## config.mk

```make
export PLATFORM = ihp-sg13g2
export DESIGN_NAME = mem_lsu
export DESIGN_NICKNAME = d
export VERILOG_FILES = /design/src/rtl/mem_lsu_pkg.sv /design/src/rtl/mem_align.sv /design/src/rtl/mem_lsu.sv
export SDC_FILE = /design/constraint.sdc
export NUM_CORES = 1
export LEC_CHECK = 0
export BUFFER_PORTS_ARGS = -buffer_cell sg13g2_buf_2
export CAP_MARGIN = 30
export CORE_MARGIN = 22
export CORE_UTILIZATION = 40
export CTS_BUF_LIST = sg13g2_buf_4
export CTS_CLUSTER_SIZE = 5
export DETAILED_ROUTE_END_ITERATION = 6
export GPL_ROUTABILITY_DRIVEN = 0
export PLACE_DENSITY = 0.81
export SETUP_SLACK_MARGIN = 0.4
export SYNTH_ARGS = -nofsm -noshare
export SYNTH_HDL_FRONTEND = slang
export SYNTH_HIERARCHICAL = 1
export SYNTH_SLANG_ARGS = --single-unit
```

## constraint.sdc

```tcl
create_clock -name clk_i -period 1.55 [get_ports clk_i]
set_input_delay 0.0775 -clock clk_i [delete_from_list [all_inputs] [get_ports clk_i]]
set_output_delay 0.0775 -clock clk_i [all_outputs]
set_load 0.01 [all_outputs]
```

## src/rtl/mem_lsu_pkg.sv

```systemverilog
// Shared encodings for the MEM-stage load/store unit: funct3 codes,
// FSM states and the byte-enable width.
package mem_lsu_pkg;

  localparam logic [2:0] LB  = 3'b000;
  localparam logic [2:0] LH  = 3'b001;
  localparam logic [2:0] LW  = 3'b010;
  localparam logic [2:0] LBU = 3'b100;
  localparam logic [2:0] LHU = 3'b101;
  localparam logic [2:0] SB  = 3'b000;
  localparam logic [2:0] SH  = 3'b001;
  localparam logic [2:0] SW  = 3'b010;

  localparam int BE_WIDTH = 4;

  typedef enum logic {
    MEM_IDLE = 1'b0,
    MEM_WAIT = 1'b1
  } state_t;

endpackage

```

## src/rtl/mem_align.sv

```systemverilog
// Lane steering for the 32-bit data bus: store byte enables/replication,
// load extraction with sign/zero extension, and the alignment check.
module mem_align
  import mem_lsu_pkg::*;
(
  input  logic [2:0]          funct3,
  input  logic [1:0]          off,
  input  logic [31:0]         sdata,
  input  logic [31:0]         rdata,
  output logic [BE_WIDTH-1:0] be,
  output logic [31:0]         wdata,
  output logic [31:0]         ldata,
  output logic                misalign
);

  logic [7:0]  rbyte;
  logic [15:0] rhalf;

  assign rbyte = rdata[{off, 3'b000} +: 8];
  assign rhalf = off[1] ? rdata[31:16] : rdata[15:0];

  // Sizing ignores funct3[2] so LBU/LHU share the byte/half lane logic.
  always_comb begin
    be       = 4'b1111;
    wdata    = sdata;
    misalign = |off;
    case (funct3)
      SB, LBU: begin
        be       = 4'b0001 << off;
        wdata    = {4{sdata[7:0]}};
        misalign = 1'b0;
      end
      SH, LHU: begin
        be       = off[1] ? 4'b1100 : 4'b0011;
        wdata    = {2{sdata[15:0]}};
        misalign = off[0];
      end
      SW:      ;
      default: ;
    endcase
  end

  always_comb begin
    ldata = rdata;
    case (funct3)
      LB:      ldata = {{24{rbyte[7]}}, rbyte};
      LBU:     ldata = {24'd0, rbyte};
      LH:      ldata = {{16{rhalf[15]}}, rhalf};
      LHU:     ldata = {16'd0, rhalf};
      LW:      ldata = rdata;
      default: ;
    endcase
  end

endmodule

```

## src/rtl/mem_lsu.sv

```systemverilog
// MEM pipeline stage: ALU pass-through plus RV32 loads/stores over a
// req/gnt/rvalid bus, with stall, misalignment and timeout reporting.
module mem_lsu
  import mem_lsu_pkg::*;
#(
  parameter int DATA_WIDTH  = 32,
  parameter int ADDR_WIDTH  = 32,
  parameter int RADDR_WIDTH = 5,
  parameter int TIMEOUT     = 255,
  parameter int CNT_WIDTH   = $clog2(TIMEOUT + 1)
) (
  input  logic                   clk_i,
  input  logic                   rst_n_i,
  input  logic                   valid_i,
  input  logic [RADDR_WIDTH-1:0] reg_waddr_i,
  input  logic                   reg_we_i,
  input  logic [DATA_WIDTH-1:0]  reg_wdata_i,
  input  logic                   mem_re_i,
  input  logic                   mem_we_i,
  input  logic [2:0]             mem_funct3_i,
  input  logic [ADDR_WIDTH-1:0]  mem_addr_i,
  input  logic [DATA_WIDTH-1:0]  mem_sdata_i,
  output logic                   dbus_req_o,
  output logic                   dbus_we_o,
  output logic [ADDR_WIDTH-1:0]  dbus_addr_o,
  output logic [BE_WIDTH-1:0]    dbus_be_o,
  output logic [DATA_WIDTH-1:0]  dbus_wdata_o,
  input  logic                   dbus_gnt_i,
  input  logic                   dbus_rvalid_i,
  input  logic [DATA_WIDTH-1:0]  dbus_rdata_i,
  output logic [RADDR_WIDTH-1:0] reg_waddr_o,
  output logic                   reg_we_o,
  output logic [DATA_WIDTH-1:0]  reg_wdata_o,
  output logic                   stall_o,
  output logic                   misalign_o,
  output logic                   bus_err_o
);

  if (DATA_WIDTH != 32) begin : g_bad_width
    $error("mem_lsu: only DATA_WIDTH=32 is supported");
  end
  if (TIMEOUT < 1) begin : g_bad_timeout
    $error("mem_lsu: TIMEOUT must be >= 1");
  end

  state_t                 state, state_nxt;
  logic [CNT_WIDTH-1:0]   cnt;
  logic [1:0]             off_q;
  logic [2:0]             funct3_q;
  logic                   re_q;
  logic [RADDR_WIDTH-1:0] waddr_q;

  logic                   in_wait, is_mem, req;
  logic [2:0]             al_funct3;
  logic [1:0]             al_off;
  logic [BE_WIDTH-1:0]    al_be;
  logic [DATA_WIDTH-1:0]  al_wdata, al_ldata;
  logic                   al_mis;

  assign in_wait   = (state == MEM_WAIT);
  assign is_mem    = valid_i & (mem_re_i | mem_we_i);
  // The aligner formats the live request in IDLE and the latched one in WAIT.
  assign al_funct3 = in_wait ? funct3_q : mem_funct3_i;
  assign al_off    = in_wait ? off_q : mem_addr_i[1:0];
  assign req       = ~in_wait & is_mem & ~al_mis;

  mem_align u_align (
    .funct3   (al_funct3),
    .off      (al_off),
    .sdata    (mem_sdata_i),
    .rdata    (dbus_rdata_i),
    .be       (al_be),
    .wdata    (al_wdata),
    .ldata    (al_ldata),
    .misalign (al_mis)
  );

  // Outputs are forced low while reset is asserted, even mid-cycle.
  always_comb begin
    state_nxt    = state;
    dbus_req_o   = 1'b0;
    dbus_we_o    = 1'b0;
    dbus_addr_o  = '0;
    dbus_be_o    = '0;
    dbus_wdata_o = '0;
    reg_waddr_o  = '0;
    reg_we_o     = 1'b0;
    reg_wdata_o  = '0;
    stall_o      = 1'b0;
    misalign_o   = 1'b0;
    bus_err_o    = 1'b0;
    if (rst_n_i) begin
      case (state)
        MEM_IDLE: begin
          if (valid_i && !is_mem) begin
            reg_waddr_o = reg_waddr_i;
            reg_we_o    = reg_we_i;
            reg_wdata_o = reg_wdata_i;
          end else if (is_mem && al_mis) begin
            misalign_o = 1'b1;
          end else if (req) begin
            dbus_req_o   = 1'b1;
            dbus_we_o    = mem_we_i;
            dbus_addr_o  = {mem_addr_i[ADDR_WIDTH-1:2], 2'b00};
            dbus_be_o    = al_be;
            dbus_wdata_o = al_wdata;
            stall_o      = 1'b1;
            if (dbus_gnt_i) state_nxt = MEM_WAIT;
          end
        end
        MEM_WAIT: begin
          stall_o = 1'b1;
          if (dbus_rvalid_i) begin
            stall_o     = 1'b0;
            state_nxt   = MEM_IDLE;
            reg_waddr_o = waddr_q;
            reg_we_o    = re_q;
            reg_wdata_o = re_q ? al_ldata : '0;
          end else if (cnt == CNT_WIDTH'(TIMEOUT)) begin
            stall_o   = 1'b0;
            bus_err_o = 1'b1;
            state_nxt = MEM_IDLE;
          end
        end
        default: state_nxt = MEM_IDLE;
      endcase
    end
  end

  always_ff @(posedge clk_i or negedge rst_n_i) begin
    if (!rst_n_i) begin
      state    <= MEM_IDLE;
      cnt      <= '0;
      off_q    <= '0;
      funct3_q <= '0;
      re_q     <= 1'b0;
      waddr_q  <= '0;
    end else begin
      state <= state_nxt;
      if (req && dbus_gnt_i) begin
        off_q    <= mem_addr_i[1:0];
        funct3_q <= mem_funct3_i;
        re_q     <= mem_re_i;
        waddr_q  <= reg_waddr_i;
        cnt      <= '0;
      end else if (in_wait) begin
        cnt <= cnt + 1'b1;
      end
    end
  end

endmodule

```

==> results of run 1 <==
## registers in the layout (all words and copies together) (netlist names)
name and flops:
waddr_q 5, in_wait 1, off_q 2, funct3_q 3
cnt 8, re_q 1
## power groups by stage
stage	clock network [mW]	logic (mW)	registers [mW]
3_5_place_dp	0	1.95	1.11
4_1_cts	0.251	2.30	1.10
3_3_place_gp	0	1.89	1.10
6_report	0.245	2.62	1.10
2_1_floorplan	0	1.52	1.07
5_1_grt	0.275	2.81	1.11
## cells in the mapped netlist, types with 13 or more instances
master	count	area share [%]
a21o_1	16	3.8
a21oi_1	13	2.2
a22oi_1	53	11
and2_1	77	13
buf_1	21	2.8
dfrbpq_1	20	18
inv_1	23	2.3
mux2_1	33	11
nand2_1	34	4.6
nor2_1	14	1.9
nor2b_1	51	8.6
o21ai_1	29	4.9
## cell usage in the layout (no fill, tap or decap), types with 14 or more instances in the layout
cell type | synthesis | routed
a21o_1 | 16 | 16
a22oi_1 | 53 | 53
and2_1 | 77 | 73
buf_1 | 21 | 71
buf_2 | 12 | 267
buf_8 | 10 | 23
dfrbpq_1 | 20 | 14
inv_1 | 23 | 24
mux2_1 | 33 | 28
nand2_1 | 34 | 32
nor2b_1 | 51 | 49
o21ai_1 | 29 | 29
## what timing repair did
action	CTS	global route
hold endpoints to repair	0	0
setup buffers	35	28
setup endpoints to repair	128	129
pin swaps	18	31
gates resized for setup	73	36
## through the flow
stage                     power [mW]  worst slack, ps
after floorplan                 2.59              191
after global placement          2.98              119
after detailed placement        3.06             56.6
after CTS                       3.65             35.2
after global routing            4.20            -62.6
final                           3.96             9.07
## cell type report
type	instances	area, um2	area share, %
Clock inverter	3	16.3	0.183
Sequential cell	20	991	11.1
Inverter	23	129	1.44
Timing Repair Buffer	375	3930	44.1
Multi-Input combinational cell	352	3770	42.2
Clock buffer	5	72.6	0.814
Tie cell	2	14.5	0.163
## kinds of logic after synthesis
kind of cell / Yosys count / share of synthesized area, %
AO/OA/AOI/OAI: 113 / 22.0
XOR/XNOR: 8 / 2.15
buffers and inverters: 71 / 14.0
AND/OR/NAND/NOR: 198 / 32.5
flip-flops: 20 / 18.1
other: 1 / 0.134
multiplexers: 33 / 11.1
## layer usage
metal / up-vias / wire length (um)
Metal2: 2012 / 12400
Metal5: - / 0
Metal4: 0 / 1190
Metal1: 2179 / -
Metal3: 180 / 8230
## worst max-delay path: stages (launching register included)
cell and delay (ps):
dfrbpq_2 230, mux2_2 250, buf_2 110, nor2b_2 100
nor2b_2 70, buf_2 90, a22oi_1 140, nand2_1 80
a22oi_1 90, nor2b_1 50, buf_2 80
## path summary, 6_finish.rpt
check                           cells past startpoint        endpoint  slack [ps]
worst max-delay path                               10  reg_wdata_o[0]           9
worst min-delay path                                2      waddr_q[2]          90
worst max register to register                     10      waddr_q[4]          90
worst min register to register                      1            re_q         320
max in group asynchronous                           4      waddr_q[2]         860
min in group asynchronous                           2          cnt[6]         270
==> key figures, run 1 <==
Worst setup path
  – Type of origin of the critical path: flip-flop
  – Setup CP Type: flip-flop to output port
  – RR Startpoint: in_wait
  – Worst Path Required: 1470 ps
  – CP max FO: 6
  – CP Data Arrival Time: 1460 ps
  – Critical Path Start: in_wait
  – Crit. End Element: output port

Place
  – Cell Count Post-Placement: 709
  – Port bufs: 252
  – Placed Area: 7640 um2
  – Hpwl dp: 17.8 mm

Power and ir drop
  – Part of the power in registers: 27.8%
  – Leak Pwr: 340 nW
  – Peak VDD IR: 12.0 mV
  – Clock share of power: 6.2%
  – NetSw: 1.44 mW
  – Combinational power share: 66.0%
  – Switching part of the total: 36.2%
  – Internal Power: 2.53 mW
  – Power Density: 444 nW/um2

Final layout
  – Nets@finish: 923
  – Ant. Diodes: 0
  – Post-Layout Inst Area: 8920 um2
  – Final core utilization: 67.7%
  – Final Non-Filler Cells: 780
  – Filler Cells Inserted: 716
  – Area delta synth->final: 65.0%
  – Ratio of cells with drive above 1 in the final layout: 44.7%

Synthesis
  – Post-Syn Area per Cell: 12.2 um2
  – Netlist cell types: 31
  – Yosys Warn Count: 4
  – Syn Inst Count: 444
  – Area of the mapped netlist: 5410 um2
  – FF+latch count, synth: 20
  – Post-synthesis sequential area ratio: 18.1%
  – Main synth FF type: dfrbpq_1

STA
  – Clock period minus worst slack: 1540 ps
  – Fmax: 649 MHz
  – RSZ-0062 raised after global routing: yes
  – Fin Setup TNS: 0 ps
  – Max Slew Vio Count: 0
  – Max-slew headroom: 91.0%
  – Max-fanout violation count: 0
  – Final Hold Fails: 0
  – Setup violation total in the final timing report: 0
  – Tcrit/Tclk final: 99.4%
  – Clock Skews: 4.92 ps
  – Hold slack: 87.1 ps
  – Worst Tran Pin Value: 225 ps

Global routing
  – First-pass GRT wire length: 30.5 mm
  – Grt Metal2 use: 28.9%
  – Total gr overflow: 0
  – Gr usage total: 10.5%
  – Metal3 GRT Util: 14.6%
  – GR Util Metal4: 0.425%
  – Vias in the first global route: 4186
  – Initial antenna violation count: 0
  – Largest net degree at the start of global routing: 9
  – GR peak layer: Metal2

Detailed routing
  – DRC errors left: 0
  – Vias: 4371
  – Vias/cell: 5.60
  – WL/cell: 27.9 um
  – Final ANT Viol Nets: 0
  – Initial drt markers: 283
  – WL final: 21.8 mm
  – First drt pass iteration count: 5

Min path
  – Worst hold start: reg_waddr_i[2]
  – Hold/Removal Path Class: input pin to flip-flop

CTS
  – Worst-path clk slew: 40 ps
  – CTS buffer count: 5
  – Worst skew pair latency: 190 ps
  – CTS Buffer Depth: 2
  – Clk sinks: 20
  – Root Buffer: buf_4
  – CTS tree: built
  – Hold-fix buffers, CTS: 0
  – H-tree levels: 2

Die
  – Top-level I/O count: 255
  – Row count: 30
  – Die Height: 160 um
  – Core area: 13200 um2
  – Initial Util: 41.0%
  – Die W: 160 um
  – Die area: 25700 um2
  – Well Taps: 0

Flow run
  – Max-cap viol count: 0

Run status
  – Outcome: completed
No activity file was read; power rests on OpenSTA's default activity.
==> run 2, diff against run 1 <==
--- a/config.mk
+++ b/config.mk
@@ -5,15 +5,16 @@
 export SDC_FILE = /design/constraint.sdc
 export NUM_CORES = 1
 export LEC_CHECK = 0
+export ABC_AREA = 1
 export BUFFER_PORTS_ARGS = -buffer_cell sg13g2_buf_2
 export CAP_MARGIN = 30
 export CORE_MARGIN = 22
-export CORE_UTILIZATION = 40
+export CORE_UTILIZATION = 44
 export CTS_BUF_LIST = sg13g2_buf_4
 export CTS_CLUSTER_SIZE = 5
 export DETAILED_ROUTE_END_ITERATION = 6
 export GPL_ROUTABILITY_DRIVEN = 0
-export PLACE_DENSITY = 0.81
+export PLACE_DENSITY = 0.85
 export SETUP_SLACK_MARGIN = 0.4
 export SYNTH_ARGS = -nofsm -noshare
 export SYNTH_HDL_FRONTEND = slang
==> constraint.sdc (replaced) <==
create_clock -name clk_i -period 1.7 [get_ports clk_i]
set_input_delay 0.085 -clock clk_i [delete_from_list [all_inputs] [get_ports clk_i]]
set_output_delay 0.085 -clock clk_i [all_outputs]
set_load 0.01 [all_outputs]
==> run 2 against run 1 <==
Compared with the run above:
- critical endpoint is now reg_wdata_o[4]
- routed wire length fell by 0.37%
- flip-flop and latch count did not move
- clock power fell by 8%
- final area fell by 4.2%
- via count rose by 4.2%
- combinational power fell by 41%
- total power fell by 32%
- final cell count rose by 7.3%
==> key figures, run 2 <==
STA
  – Clock period minus worst slack: 1680 ps
  – Clock Skews: 6.24 ps
  – Tcrit/Tclk final: 98.9%
  – RSZ-0062 raised after global routing: yes
  – Max Slew Vio Count: 0
  – Setup violation total in the final timing report: 0
  – Worst Tran Pin Value: 233 ps
  – Max-fanout violation count: 0
  – Fmax: 594 MHz
  – Max-slew headroom: 90.7%
  – Final Hold Fails: 0
  – Fin Setup TNS: 0 ps

Final layout
  – Ant. Diodes: 0
  – Ratio of cells with drive above 1 in the final layout: 44.9%
  – Max FFs per register: 8
  – Largest registers: cnt x8, waddr_q x5, funct3_q x3
  – Largest Register: cnt
  – Commonest non-fill, non-tap cells in the layout: 278 x buf_2, 116 x nand2_1, 56 x buf_1
  – Area delta synth->final: 61.4%
  – Post-Layout Inst Area: 8550 um2
  – Nets@finish: 980
  – Most common cell after layout, fill and taps aside: buf_2

CTS
  – Worst-path clk slew: 40 ps
  – CTS Buffer Depth: 2
  – Root Buffer: buf_4
  – CTS buffer count: 5
  – Worst skew pair latency: 190 ps
  – Hold-fix buffers, CTS: 0
  – CTS tree: built
  – Clk sinks: 20
  – H-tree levels: 2

Detailed routing
  – Initial drt markers: 322
  – Vias/cell: 5.44
  – Vias: 4556
  – First drt pass iteration count: 5
  – Final ANT Viol Nets: 0
  – WL/cell: 25.9 um
  – WL final: 21.7 mm
  – DRC errors left: 0

Synthesis
  – Area leader, netlist: dfrbpq_1
  – Top cell type's share of synthesized area: 18.5%
  – Yosys Warn Count: 4
  – Top-count cell post-synth: nand2_1
  – Synth cell count leaders: 126 x nand2_1, 55 x nor2b_1, 54 x nor2_1
  – Post-Syn Area per Cell: 10.3 um2
  – Syn Inst Count: 514
  – Top post-synthesis cells by area: dfrbpq_1 19%, nand2_1 17%, nor2b_1 9.4%, nand3_1 7.7%, a22oi_1 7.6%
  – FF+latch count, synth: 20
  – Post-synthesis sequential area ratio: 18.5%
  – Main synth FF type: dfrbpq_1
  – Area of the mapped netlist: 5290 um2
  – Netlist cell types: 23

Global routing
  – Initial antenna violation count: 0
  – Vias in the first global route: 4374
  – Gr usage total: 11.6%
  – Total gr overflow: 0
  – First-pass GRT wire length: 30.8 mm
  – Largest net degree at the start of global routing: 9

Place
  – Placed Area: 7560 um2
  – Port bufs: 252
  – Hpwl dp: 18.2 mm

Die
  – Die Height: 154 um
  – Row count: 28
  – Core area: 11600 um2
  – Well Taps: 0
  – Initial Util: 45.7%
  – Die W: 154 um
  – Die area: 23600 um2
  – Top-level I/O count: 255

Worst setup path
  – Reg2reg setup slack: 360 ps
  – CP Data Arrival Time: 1600 ps
  – CP max FO: 7
  – Crit path max-delay cell type: dfrbpq_2
  – Worst path max stage delay: 220 ps
  – Setup CP Type: flip-flop to output port
  – Most used cell, CP: buf_2
  – Type of origin of the critical path: flip-flop
  – Crit. End Element: output port
  – Worst Path Required: 1620 ps
  – Critical path cell sequence: o21ai_1 -> buf_2 -> nand2_2 -> buf_2 -> buf_8 -> o21ai_1 -> buf_4 -> nand2_2 -> nand3_1 -> a22oi_1 -> nor2_1 -> buf_2

Power and ir drop
  – Power Density: 316 nW/um2
  – Peak VDD IR: 5.55 mV
  – Leak Pwr: 258 nW

Min path
  – Hold/Removal Path Class: input pin to flip-flop

Run status
  – Outcome: completed

Flow run
  – Max-cap viol count: 0
## run 2: report_power, final
group | total (mW) | internal [mW] | switching, mW
Combinational | 1.54 | 0.755 | 0.787
Sequential | 0.937 | 0.873 | 0.0642
Clock | 0.226 | 0.114 | 0.112
Total | 2.70 | 1.74 | 0.963
## run 2: final cells by class
type	instances	area, um2
inverter	46	281
clock inverter	3	16.3
timing repair buffer	359	3490
multi-input combinational	402	3690
fill	602	3040
sequential	20	982
tie	2	14.5
clock buffer	5	72.6
## run 2: cells by family after synthesis
| family | Yosys count | synth area share [%] |
|---|---|---|
| mux | 8 | 2.74 |
| compound gates | 76 | 14.3 |
| other cells | 1 | 0.137 |
| buf+inv | 91 | 14.2 |
| flops | 20 | 18.5 |
| simple gates | 318 | 50.2 |
## run 2: layer usage
metal   wire [um]  global-route usage [%]
Metal5          4                       0
Metal3       9230                    17.5
Metal2      11200                    30.4
Metal4       1220                  0.0974
## run 2: worst paths after layout
path                          start        endpoint  cells after the start
min in group asynchronous   rst_n_i      waddr_q[1]                      1
setup reg to reg            in_wait          cnt[2]                     11
hold reg to reg            off_q[0]        off_q[0]                      2
hold / removal             mem_re_i            re_q                      3
max in group asynchronous   rst_n_i          cnt[4]                      3
setup / recovery            in_wait  reg_wdata_o[4]                     12
## run 2: through the flow
stage / power [mW] / worst slack, ps / cells / util, % / hold slack, ps
floorplan: 1.81 / 278 / 515 / - / 182
global placement: 2.13 / 156 / 781 / 65.3 / 276
detailed placement: 2.17 / 64.5 / 781 / 65.3 / 279
CTS: 2.56 / 73.8 / 820 / 70.5 / 75.9
global route: 2.86 / -111 / 837 / 73.8 / 73.7
finish: 2.70 / 17.9 / 837 / 73.8 / 80.6
## run 2: worst max-delay path, delay by kind of cell, from the launching register on
kind | cells | cell delay [ps]
buf+inv | 5 | 570
compound gates | 3 | 390
simple gates | 4 | 240
flops | 1 | 220
## run 2: repair_timing
| action | in CTS | in global routing |
|---|---|---|
| setup endpoints to repair | 124 | 125 |
| pin swaps | 19 | 26 |
| gates resized for setup | 55 | 50 |
| setup buffers | 31 | 17 |
